File: src/rtl/sync_timing_generator_pkg.sv
// Shared timing constants for the 640x480@60 display mode and the period-length helper.
package sync_timing_generator_pkg;

    function automatic int calc_total(input int active, input int front_porch,
                                      input int sync_width, input int back_porch);
        return active + front_porch + sync_width + back_porch;
    endfunction

    localparam int H_ACTIVE      = 640;
    localparam int H_FRONT_PORCH = 16;
    localparam int H_SYNC_WIDTH  = 96;
    localparam int H_BACK_PORCH  = 48;
    localparam int H_TOTAL       = calc_total(H_ACTIVE, H_FRONT_PORCH, H_SYNC_WIDTH, H_BACK_PORCH);

    localparam int V_ACTIVE      = 480;
    localparam int V_FRONT_PORCH = 10;
    localparam int V_SYNC_WIDTH  = 2;
    localparam int V_BACK_PORCH  = 33;
    localparam int V_TOTAL       = calc_total(V_ACTIVE, V_FRONT_PORCH, V_SYNC_WIDTH, V_BACK_PORCH);

endpackage

File: src/rtl/sync_timing_generator_wrap_counter.sv
// Position counter 0..TOTAL-1 with enable, restart (dominant) and a registered wrap pulse.
// The combinational next value is exported so the owner can register decodes in lockstep.
module wrap_counter #(
    parameter int COUNTER_WIDTH = 11,
    parameter int TOTAL         = 800
) (
    input  logic                     control_clock,
    input  logic                     reset_n,
    input  logic                     enable,
    input  logic                     restart,
    output logic [COUNTER_WIDTH-1:0] count,
    output logic [COUNTER_WIDTH-1:0] count_next,
    output logic                     wrap_pulse
);

    localparam logic [COUNTER_WIDTH-1:0] TERMINAL = COUNTER_WIDTH'(TOTAL - 1);
    localparam logic [COUNTER_WIDTH-1:0] ONE      = COUNTER_WIDTH'(1);

    logic at_terminal;

    assign at_terminal = (count == TERMINAL);

    always_comb begin
        count_next = count;
        if (restart) begin
            count_next = '0;
        end else if (enable) begin
            count_next = at_terminal ? '0 : count + ONE;
        end
    end

    always_ff @(posedge control_clock or negedge reset_n) begin
        if (!reset_n) begin
            count      <= '0;
            wrap_pulse <= 1'b0;
        end else begin
            count      <= count_next;
            wrap_pulse <= enable && !restart && at_terminal;
        end
    end

endmodule

File: src/rtl/sync_timing_generator.sv
// One axis of a display timing generator: position counter plus registered active/sync decode.
// Horizontal and vertical axes cascade by feeding horizontal period_end into vertical enable.
module sync_timing_generator
    import sync_timing_generator_pkg::*;
#(
    parameter int ACTIVE           = H_ACTIVE,
    parameter int FRONT_PORCH      = H_FRONT_PORCH,
    parameter int SYNC_WIDTH       = H_SYNC_WIDTH,
    parameter int BACK_PORCH       = H_BACK_PORCH,
    parameter int COUNTER_WIDTH    = 11,
    parameter int SYNC_ACTIVE_HIGH = 0
) (
    input  logic                     control_clock,
    input  logic                     reset_n,
    input  logic                     enable,
    input  logic                     restart,
    output logic [COUNTER_WIDTH-1:0] counter_out,
    output logic                     sync,
    output logic                     active,
    output logic                     period_end
);

    localparam int   TOTAL      = calc_total(ACTIVE, FRONT_PORCH, SYNC_WIDTH, BACK_PORCH);
    localparam int   SYNC_START = ACTIVE + FRONT_PORCH;
    localparam int   SYNC_END   = SYNC_START + SYNC_WIDTH;
    localparam logic SYNC_IDLE  = (SYNC_ACTIVE_HIGH == 0);

    if (TOTAL == 0 || (64'd1 << COUNTER_WIDTH) < 64'(TOTAL)) begin : g_bad_params
        $error("sync_timing_generator: TOTAL=%0d is zero or does not fit in %0d bits",
               TOTAL, COUNTER_WIDTH);
    end

    logic [COUNTER_WIDTH-1:0] next_count;

    wrap_counter #(
        .COUNTER_WIDTH (COUNTER_WIDTH),
        .TOTAL         (TOTAL)
    ) u_counter (
        .control_clock (control_clock),
        .reset_n       (reset_n),
        .enable        (enable),
        .restart       (restart),
        .count         (counter_out),
        .count_next    (next_count),
        .wrap_pulse    (period_end)
    );

    function automatic logic decode_active(input logic [COUNTER_WIDTH-1:0] pos);
        return 32'(pos) < ACTIVE;
    endfunction

    // Empty sync window (SYNC_WIDTH=0) never matches, so sync stays at its idle level.
    function automatic logic decode_sync(input logic [COUNTER_WIDTH-1:0] pos);
        logic in_window;
        in_window = (32'(pos) >= SYNC_START) && (32'(pos) < SYNC_END);
        return SYNC_IDLE ? !in_window : in_window;
    endfunction

    // Decoding the next count keeps active/sync aligned with counter_out in every cycle.
    always_ff @(posedge control_clock or negedge reset_n) begin
        if (!reset_n) begin
            active <= (ACTIVE > 0);
            sync   <= SYNC_IDLE;
        end else begin
            active <= decode_active(next_count);
            sync   <= decode_sync(next_count);
        end
    end

endmodule
File: config.mk
export PLATFORM = asap7
export DESIGN_NAME = sync_timing_generator
export DESIGN_NICKNAME = d
export VERILOG_FILES = /design/src/rtl/sync_timing_generator_pkg.sv /design/src/rtl/sync_timing_generator_wrap_counter.sv /design/src/rtl/sync_timing_generator.sv
export SDC_FILE = /design/constraint.sdc
export NUM_CORES = 1
export LEC_CHECK = 0
export ABC_AREA = 1
export BUFFER_PORTS_ARGS = -buffer_cell BUFx4_ASAP7_75t_R
export CAP_MARGIN = 20
export CORE_MARGIN = 1.2
export CORE_UTILIZATION = 50
export CORNER = WC
export CTS_CLUSTER_SIZE = 8
export DETAILED_ROUTE_END_ITERATION = 10
export GPL_ROUTABILITY_DRIVEN = 1
export PLACE_DENSITY_LB_ADDON = 0.12
export SLEW_MARGIN = 30
export SYNTH_ARGS = -nofsm -noshare
export SYNTH_HDL_FRONTEND = slang
export SYNTH_SLANG_ARGS = --single-unit
File: constraint.sdc
# times in ps, capacitances in fF
create_clock -name control_clock -period 380 [get_ports control_clock]
set_input_delay 57 -clock control_clock [delete_from_list [all_inputs] [get_ports control_clock]]
set_output_delay 57 -clock control_clock [all_outputs]
set_load 1 [all_outputs]
**Word-level counts from Yosys, hierarchy flattened**

Cells that the tools add are included.

- Bits of input ports: 4
- Output and inout bits: 14
- Register bits: 14
- Word-level logic and storage cells: 17

- Add/subtract/negate cells: 1
- Magnitude comparators: 3
- Multiplexer cells: 3
- Equal/unequal tests: 1
- Reductions and logical operators: 5

Operators by type and width:

| operator | count |
|---|---|
| $mux W11 | 3 |
| $lt A11 B10 Y1 const B | 2 |
| $add A11 B1 Y11 const B | 1 |
| $eq A11 B10 Y1 const B | 1 |
| $ge A11 B10 Y1 const B | 1 |
| $logic_and A1 B1 Y1 | 3 |
| $logic_not A1 Y1 | 2 |

**Depth between registers and ports, before layout**

Gate-level depths: netlist of the first run.

- Depth in word-level cells: 7
- Depth in mapped cells: 10
- Mapped depth without buffers: 9

**Cells and area by module**

Synthesis of the first run repeated with hierarchy kept, for this count alone.

- Cells, all modules: 93
- Area, all modules: 12.583 um2

Modules (own cells, without submodules):

| module | area each (um2) | cells an instance | times used | seq. area each (um2) |
|---|---|---|---|---|
| wrap_counter | 10.556 | 78 | 1 | 4.549 |
| sync_timing_generator | 2.027 | 15 | 1 | 0.758 |

**Least setup slack after synthesis of the first run**

OpenSTA, ideal clock, no wires.

- Kind: reg-to-reg
- Start: register u_counter.count[1]
- End: register sync
- Arrival time: 349.4 ps
- Cell stages (with the launch flop): 9
- Path buffers: 0
- Setup time: 37.4 ps
- Data required time: 342.6 ps
- Period minus slack after synthesis: 386.8 ps
- Slack: -6.8 ps
- Path through: DFFASRHQNx1 > NOR2x2 > NAND2x2 > NOR2x2 > AOI21x1 > NAND2x2 > NOR2x1 > NOR2x1 > NAND3x2

- Cells in the longest elaborated chain, start to end: 7
- Elaborated cells between the ends (all ways): 9
- Classes of those cells: add/sub: 1; order compare: 2; eq/ne: 1; mux: 3; reduce/logical: 2

RTL lines:

| element | line | RTL |
|---|---|---|
| from (decl) | sync_timing_generator_wrap_counter.sv:11 | `output logic [COUNTER_WIDTH-1:0] count,` |
| from (signal assigned) | sync_timing_generator_wrap_counter.sv:37 | `count <= count_next;` |
| $add A11 B1 Y11 / $eq A11 B10 Y1 (equally long branches) | sync_timing_generator_wrap_counter.sv:28, sync_timing_generator_wrap_counter.sv:21 |  |
| $mux W11 | sync_timing_generator_wrap_counter.sv:28 | `count_next = at_terminal ? '0 : count + ONE;` |
| $mux W11 * | sync_timing_generator_wrap_counter.sv:27 | `end else if (enable) begin` |
| $mux W11 * | sync_timing_generator_wrap_counter.sv:25 | `if (restart) begin` |
| $ge A11 B10 Y1 / $lt A11 B10 Y1 (equally long branches) | sync_timing_generator.sv:55 | `in_window = (32'(pos) >= SYNC_START) && (32'(pos) < SYNC_END);` |
| $logic_and A1 B1 Y1 * | sync_timing_generator.sv:55 |  |
| $logic_not A1 Y1 * | sync_timing_generator.sv:56 | `return SYNC_IDLE ? !in_window : in_window;` |
| to (signal assigned) | sync_timing_generator.sv:66 | `sync <= decode_sync(next_count);` |
| to (decl) | sync_timing_generator.sv:18 | `output logic sync,` |

Mark *: on every way between the ends. The rest lies on a longest branch, timed or not.

**Final worst setup path of the first run**

- Start: register u_counter.count[2]
- End: register sync

Same word-level chain as after synthesis.

==> out/metrics.csv, run 1 <==
metric,value,unit
clock insertion delay at the later pin of the skew report,63,ps
Startpoint Class,register,
"Setup violations, final",0,
Root Buffer Master,BUFx2,
share of the synthesized area in the top cell type,39.0,%
Ports,18,
Non-Filler Instances,185,
Synth Register Bits,14,
largest net degree at the start of global routing,15,
post-DR wirelength/cell,1.29,um
Ys Warns,1,
critical path data required time,414,ps
GRT Total Usage,5.48,%
largest cells by area after synthesis,"DFFASRHQNx1, NAND2x1, NOR2x1, INVx1, OAI21x1",
power density cells,2860,nW/um^2
Worst Max-Slew Pin Slew,93.3,ps
Slew headroom,70.8,%
largest area contributor in the netlist,DFFASRHQNx1,
unrepaired setup endpoints after global routing,yes,
die area,58.0,um^2
M2 WL,92,um
synthesized area,13.6,um^2
Reg2Reg Launch Point,u_counter.count[2],
run status,"complete, no violations",
Period minus WS final,372,ps
Final HPWL DP,199,um
# DRC,0,
Clock Sinks,14,
core area,24.9,um^2
critical path class,register to register,
"Period Utilization, post-route",97.8,%
DRT iter0 DRCs,9,
global-route wire length before repair,406,um
aggregate global routing overflow,0,
mean post-synth cell area,0.138,um^2
cell row count,18,
Avg Vias per Cell,5.06,
iteration count of the initial detailed-routing pass,3,
VDD IR max,1.65,mV
I/O Buffers,17,
Power Total,0.0528,mW
share of cells above drive strength 1,37.6,%
final hold violation count,0,
initial core utilization,54.6,%
clock slew at reported path FFs,40,ps
CTS max path bufs,2,
fin nets,154,
Util after Layout,74.1,%
Clock Skew,4.96,ps
RR Endpoint,sync,
ant diodes,0,
CTS tree,done,
max_cap viols,0,
M4 wire length,19,um
sequential area share after synthesis,39.0,%
GPL Wtd Cong,0.465,
Area growth syn-to-layout,35.7,%
Slew Limit Fails,0,
Max Freq,2.69,GHz
CP Capture Type,register,
Static Leakage,221,nW
vias post-DR,937,
worst hold-check path type,input port to asynchronous set/reset pin,
TritonCTS Buffers,3,
CP startpoint,u_counter.count[2],
final worst-path setup slack,8.27,ps
vias in the first global route,921,
Mapped Cells,99,
Synth cell types,22,
Cells after DPL,176,
Post-Route WL,238,um
post-CTS sizing,0,
cells on worst reg2reg path,8,
CP arrival,405,ps
"Max FO, Critical Path",6,
die width,7.62,um
CP endpoint,sync,
DR WL M3,119,um
Die H,7.62,um
H-tree depth,1,
Reg2Reg Setup Slack,8,ps
antenna-violating nets left,0,
Setup Slack @ Placement,4.55,ps
## worst max-delay path: stages (launching register included)
cell	delay [ps]
DFFASRHQNx1	114
NOR2x2	32
NAND2x2	30
NOR2x2	26
AOI21x1	31
NAND2x2	32
BUFx2	36
NAND2x2	16
NAND3x2	23
## layer usage
| layer | vias to the layer above | part of all wire, % | global-route usage [%] |
|---|---|---|---|
| M7 | - | 0 | 0 |
| M6 | 0 | 0 | 0 |
| M5 | 0 | 3.4 | 2.39 |
| M4 | 12 | 8.0 | 2.33 |
| M3 | 33 | 50 | 10.6 |
| M2 | 507 | 39 | 11.6 |
| M1 | 385 | - | - |
## cells by family after synthesis
family,Yosys count,share of synthesized area [%]
AO/OA/AOI/OAI,14,12.6
buffers and inverters,25,9.53
flip-flops,14,39.0
other,1,0.321
AND/OR/NAND/NOR,45,38.5
## state kept, by name, indices dropped and copies added (netlist names)
name and flops:
u_counter.wrap_pulse 1, u_counter.count 11, active 1, sync 1
## final cells by class
cell class | instances | area, um^2
inverters | 23 | 1.08
fillers | 145 | 6.46
tie cells | 14 | 0.612
flip-flops and latches | 14 | 5.31
multi-input cells | 59 | 6.97
clock buffers | 4 | 0.394
well taps | 36 | 1.05
repair buffers | 35 | 3.06
## cell usage after synthesis, drive strengths merged
| master | instances |
|---|---|
| AND3 | 5 |
| NOR2 | 15 |
| BUF | 2 |
| OR3 | 1 |
| AND2 | 2 |
| OR4 | 1 |
| AOI21 | 6 |
| NAND3 | 3 |
| OAI21 | 7 |
| DFFASRHQN | 14 |
| NOR3 | 4 |
| INV | 23 |
| AOI221 | 1 |
| NAND2 | 14 |
| TIEHI | 1 |
## where the power goes
group,switching [mW],leakage (nW),internal (mW)
combinational,0.00438,187,0.00261
clock,0.0110,6.13,0.0132
sequential,0.000405,28.3,0.0210
## how the worst min path moves through the flow
stage,endpoint,cells after the start,slack [ps]
detailed placement,u_counter.count[6],1,69
floorplan,active,0,14
global route,u_counter.wrap_pulse,2,13
finish,u_counter.wrap_pulse,2,16
CTS,u_counter.wrap_pulse,2,15
global placement,u_counter.count[4],1,69
## cells in the final DEF (no fill, tap or decap)
cell and count:
INVx1 19, BUFx3 1, BUFx8 1, NAND2x2 4, INVx2 3, NAND2x1 10
AOI21x1 6, AND2x2 2, BUFx2 20, NOR3x1 3, AOI221x1 1, OAI21x1 7
OR4x1 1, AND3x1 5, DFFASRHQNx1 14, OR3x1 1, NAND3x1 2, INVx3 1
BUFx4 17, NAND3x2 1, NOR2x1 10, TIEHIx1 14, NOR2x2 5, NOR3x2 1
## timing repair
action                                 CTS  global route
setup endpoints to repair                0             2
endpoints found under the hold margin   14             0
setup buffers                            0             4
hold buffers                             1             0
## stage by stage
step           instance area [um^2]  TNS (ps)  hold WS, ps
2_1_floorplan                  14.2     -6.08         14.2
3_3_place_gp                   17.7         0         69.1
3_5_place_dp                   17.7         0         69.2
4_1_cts                        18.2         0         15.3
5_1_grt                        18.5     -7.94         12.7
6_report                       18.5         0         15.9
(Power assumes the default switching activity.)
==> inputs of run 2 (changes only) <==
Settings changed: CORE_MARGIN 1.2 to not set, MAX_ROUTING_LAYER set to M5.
==> out/metrics.csv, run 2 (synthesis gave the netlist of run 1 again) <==
metric,value,unit
# fillers,165,
most frequent cells in the layout,"BUFx2, INVx1, BUFx4",
global-route wire length before repair,394,um
antenna-violating nets left,0,
Non-Filler Instances,187,
CP arrival,431,ps
largest net degree at the start of global routing,15,
Slew Limit Fails,0,
Final HPWL DP,192,um
die area,52.1,um^2
CP Capture Type,register,
Clock Skew,4.78,ps
cells on worst reg2reg path,9,
Net Sw Power,0.0154,mW
die width,7.22,um
most frequent CP cell,NOR2x2,
GRT Total Usage,7.98,%
Max Freq,2.67,GHz
Seq pwr share,47.1,%
worst hold-check path type,input port to asynchronous set/reset pin,
vias in the first global route,927,
"Max FO, Critical Path",6,
"Period Utilization, post-route",98.7,%
share of cells above drive strength 1,38.3,%
Crit path largest cell delay,107,ps
clock slew at reported path FFs,39,ps
aggregate global routing overflow,0,
final worst-path setup slack,5.08,ps
"Setup violations, final",0,
ant diodes,0,
CTS tree,done,
post-DR wirelength/cell,1.24,um
Sw Share,33.8,%
cell row count,19,
Die H,7.22,um
critical-path cell list,NOR2x2 > NAND2x2 > NOR2x2 > BUFx3 > INVx2 > AND3x2 > NOR2x2 > NAND2x2 > NAND3x2,
Clock Sinks,14,
critical path class,register to register,
DRT iter0 DRCs,9,
combinational group share of total power,15.7,%
I/O Buffers,17,
Ports,18,
max_cap viols,0,
H-tree depth,1,
fin nets,155,
Area growth syn-to-layout,35.5,%
Static Leakage,221,nW
Cells after DPL,179,
final hold violation count,0,
CP max-delay cell,DFFASRHQNx1,
Startpoint Class,register,
initial core utilization,51.2,%
"commonest non-fill, non-tap cell in the layout",BUFx2,
# DRC,0,
vias post-DR,943,
CTS max path bufs,2,
clock share of power,37.2,%
unrepaired setup endpoints after global routing,yes,
Avg Vias per Cell,5.04,
power density cells,2470,nW/um^2
Post-Route WL,232,um
VDD IR max,1.62,mV
Worst Max-Slew Pin Slew,90.9,ps
core area,26.6,um^2
GPL Wtd Cong,0.536,
stages on the worst setup path,9,
Pint,0.0300,mW
Period minus WS final,375,ps
crit-path leading delay family,simple AND/OR/NAND/NOR gates,
Setup Slack @ Placement,-0.151,ps
Slew headroom,71.6,%
Top reg by flops,u_counter.count,
critical path data required time,436,ps
Crit path buffers/inverters,2,
setup tns final,0,ps
Root Buffer Master,BUFx2,
run status,"complete, no violations",
TritonCTS Buffers,3,
clock insertion delay at the later pin of the skew report,62,ps
max reg flops,11,
iteration count of the initial detailed-routing pass,2,
## run 2: cell types whose count changed in the layout (fill, tap and decap cells not counted)
cell	delta
AND3x1	-1
AND3x2	+1
BUFx3	+1
BUFx8	-1
## run 2: per-layer routing
layer	global-route usage (%)	share of wire [%]	vias to the layer above	routed length, um
M1	-	-	386	-
M2	12.6	38	498	89
M3	12.1	48	44	111
M4	1.80	7.3	15	17
M5	3.60	6.0	0	14
M6	-	0	0	0
M7	-	0	-	0
## run 2: cell type report
type | count | area, um^2 | area share [%]
tie cells | 14 | 0.612 | 3.32
clock buffers | 3 | 0.219 | 1.18
multi-input cells | 59 | 6.98 | 37.8
repair buffers | 36 | 3.15 | 17.1
flip-flops and latches | 14 | 5.31 | 28.8
well taps | 38 | 1.11 | 6.00
inverters | 23 | 1.08 | 5.85
## run 2: metrics by stage
| stage | util (%) | power, mW | hold WS [ps] | instance area, um^2 |
|---|---|---|---|---|
| 4_1_cts | 68.7 | 0.0458 | 17.0 | 18.3 |
| 3_5_place_dp | 67.1 | 0.0290 | 69.3 | 17.8 |
| 2_1_floorplan | - | 0.0258 | 14.2 | 14.2 |
| 3_3_place_gp | 67.1 | 0.0290 | 68.7 | 17.8 |
| 5_1_grt | 69.4 | 0.0478 | 13.9 | 18.5 |
| 6_report | 69.4 | 0.0456 | 18.0 | 18.5 |
## run 2: worst paths after layout
check	start	end	slack [ps]
setup / recovery	u_counter.count[1]	sync	5
min in group control_clock	restart	u_counter.count[3]	21
hold / removal	reset_n	u_counter.count[6]	18
hold reg to reg	u_counter.count[9]	u_counter.count[9]	120
max in group asynchronous	reset_n	active	317
setup reg to reg	u_counter.count[1]	sync	5
## run 2: worst reg2reg max path: stages (launching register included)
cell and delay (ps):
DFFASRHQNx1 107, NOR2x2 36, NAND2x2 41, NOR2x2 29, BUFx3 33, INVx2 14, AND3x2 48, NOR2x2 23
NAND2x2 23, NAND3x2 17
## run 2: power groups by stage
stage / clock network, mW / logic (mW) / registers [mW]
after global routing: 0.0187 / 0.00761 / 0.0215
after floorplan: 0 / 0.00352 / 0.0223
final: 0.0170 / 0.00719 / 0.0215
after global placement: 0 / 0.00683 / 0.0221
after detailed placement: 0 / 0.00689 / 0.0221
after CTS: 0.0172 / 0.00704 / 0.0215
## run 2: repair_timing
action,4_1_cts,5_1_grt
gates resized for setup,0,2
pin swaps,1,5
setup buffers,2,2
hold endpoints to repair,14,0
setup endpoints to repair,1,2
hold buffers,1,0
==> inputs of run 3 (changes only) <==
Settings changed: CAP_MARGIN 20 to 15, CORE_ASPECT_RATIO set to 0.8, MAX_ROUTING_LAYER M5 to not set.
==> out/metrics.csv, run 3 (synthesis gave the netlist of run 1 again) <==
metric,value,unit
M2 WL,89,um
"Setup violations, final",0,
share of cells above drive strength 1,38.4,%
Worst Max-Slew Pin Slew,103,ps
vias in the first global route,890,
largest net degree at the start of global routing,15,
cell row count,16,
Period minus WS final,375,ps
GPL Wtd Cong,0.466,
unrepaired setup endpoints after global routing,yes,
Seq pwr share,47.1,%
antenna-violating nets left,0,
Crit path largest cell delay,115,ps
placed instance area,17.7,um^2
finished layout cell area,18.4,um^2
I/O Buffers,17,
Clock Sinks,14,
worst hold-check path type,input port to asynchronous set/reset pin,
Ports,18,
critical path data required time,413,ps
ant diodes,0,
CP Capture Type,register,
M4 wire length,28,um
power density cells,2480,nW/um^2
Slew Limit Fails,0,
critical path class,register to register,
CP max-delay cell,DFFASRHQNx1,
most frequent CP cell,NOR2x1,
fin nets,157,
Util after Layout,73.8,%
combinational group share of total power,16.5,%
die area,52.2,um^2
TritonCTS Buffers,3,
clock share of power,36.4,%
vias post-DR,1012,
final hold violation count,0,
Final HPWL DP,201,um
Avg Vias per Cell,5.53,
Sw Share,33.3,%
Hold WS,17.1,ps
Static Leakage,222,nW
CP arrival,408,ps
VDD IR max,1.78,mV
"Max FO, Critical Path",4,
critical-path cell list,NOR2x1 > NAND2x2 > NOR2x1 > NAND2x1 > OAI21x1 > NOR3x2 > NAND3x2,
max_cap viols,0,
GRT Total Usage,6.27,%
Root Buffer Master,BUFx2,
iteration count of the initial detailed-routing pass,2,
most frequent cells in the layout,"BUFx2, INVx1, BUFx4",
initial core utilization,54.6,%
Die H,6.67,um
Slew headroom,67.7,%
Top reg by flops,u_counter.count,
"Period Utilization, post-route",98.8,%
post-DR wirelength/cell,1.38,um
H-tree depth,1,
Startpoint Class,register,
run status,"complete, no violations",
max reg flops,11,
Net Sw Power,0.0152,mW
global-route wire length before repair,400,um
CTS tree,done,
CTS max path bufs,2,
DRT iter0 DRCs,4,
aggregate global routing overflow,0,
clock insertion delay at the later pin of the skew report,62,ps
"commonest non-fill, non-tap cell in the layout",BUFx2,
DR WL M3,124,um
die width,7.83,um
Clock Skew,4.83,ps
Pint,0.0303,mW
clock slew at reported path FFs,37,ps
Post-Route WL,252,um
# DRC,0,
Area growth syn-to-layout,35.3,%
Max Freq,2.66,GHz
core area,25.0,um^2
# fillers,115,
-- run 3: cell count changes in the layout (fill, tap and decap cells not counted), sizes merged --
cell / before / now
BUF: 39 / 41
-- run 3: routing by layer --
metal | vias up | share of wire, % | track usage [%]
M3 | 57 | 49 | 12.6
M1 | 390 | - | -
M6 | 0 | 0 | 0
M5 | 0 | 4.4 | 2.42
M2 | 548 | 35 | 13.1
M7 | - | 0 | 0
M4 | 17 | 11 | 2.69
-- run 3: critical path, delay by kind of cell, from the launching register on --
kind	cells	cell delay, ps
AND/OR/NAND/NOR	6	190
flip-flops	1	115
AO/OA/AOI/OAI	1	39
-- run 3: cell type report --
| type | instances | area (um^2) | share of cell area [%] |
|---|---|---|---|
| multi-input combinational | 59 | 6.97 | 37.8 |
| sequential | 14 | 5.31 | 28.8 |
| clock buffer | 3 | 0.219 | 1.19 |
| inverter | 23 | 1.08 | 5.85 |
| timing repair buffer | 38 | 3.31 | 18.0 |
| tie | 14 | 0.612 | 3.32 |
| tap | 32 | 0.933 | 5.06 |
-- run 3: power groups by stage --
stage	combinational, mW	clock, mW	sequential [mW]
finish	0.00756	0.0166	0.0215
global route	0.00795	0.0178	0.0215
CTS	0.00717	0.0166	0.0215
detailed placement	0.00700	0	0.0221
global placement	0.00695	0	0.0221
floorplan	0.00352	0	0.0223
-- run 3: path summary, 6_finish.rpt --
check | start | end | slack, ps | cells after the start
min in group control_clock | restart | u_counter.count[3] | 20 | 2
max in group asynchronous | reset_n | active | 318 | 2
worst max-delay path | u_counter.count[5] | sync | 5 | 7
worst min register to register | u_counter.count[9] | u_counter.count[9] | 122 | 3
worst min-delay path | reset_n | u_counter.count[0] | 17 | 2
worst max register to register | u_counter.count[5] | sync | 5 | 7
-- run 3: repair_timing --
action / in CTS / in global routing
setup buffers: 0 / 6
hold buffers: 1 / 0
pin swaps: 1 / 9
endpoints found under the hold margin: 12 / 0
setup endpoints to repair: 1 / 2
resized for setup: 0 / 1
-- run 3: stage by stage --
stage	power, mW	setup TNS, ps	instances	setup WS, ps
floorplan	0.0258	-6.08	112	-6.08
global placement	0.0291	0	173	5.05
detailed placement	0.0291	0	173	3.87
CTS	0.0453	0	177	0.538
global route	0.0473	-18.4	183	-9.38
finish	0.0457	0	183	4.68
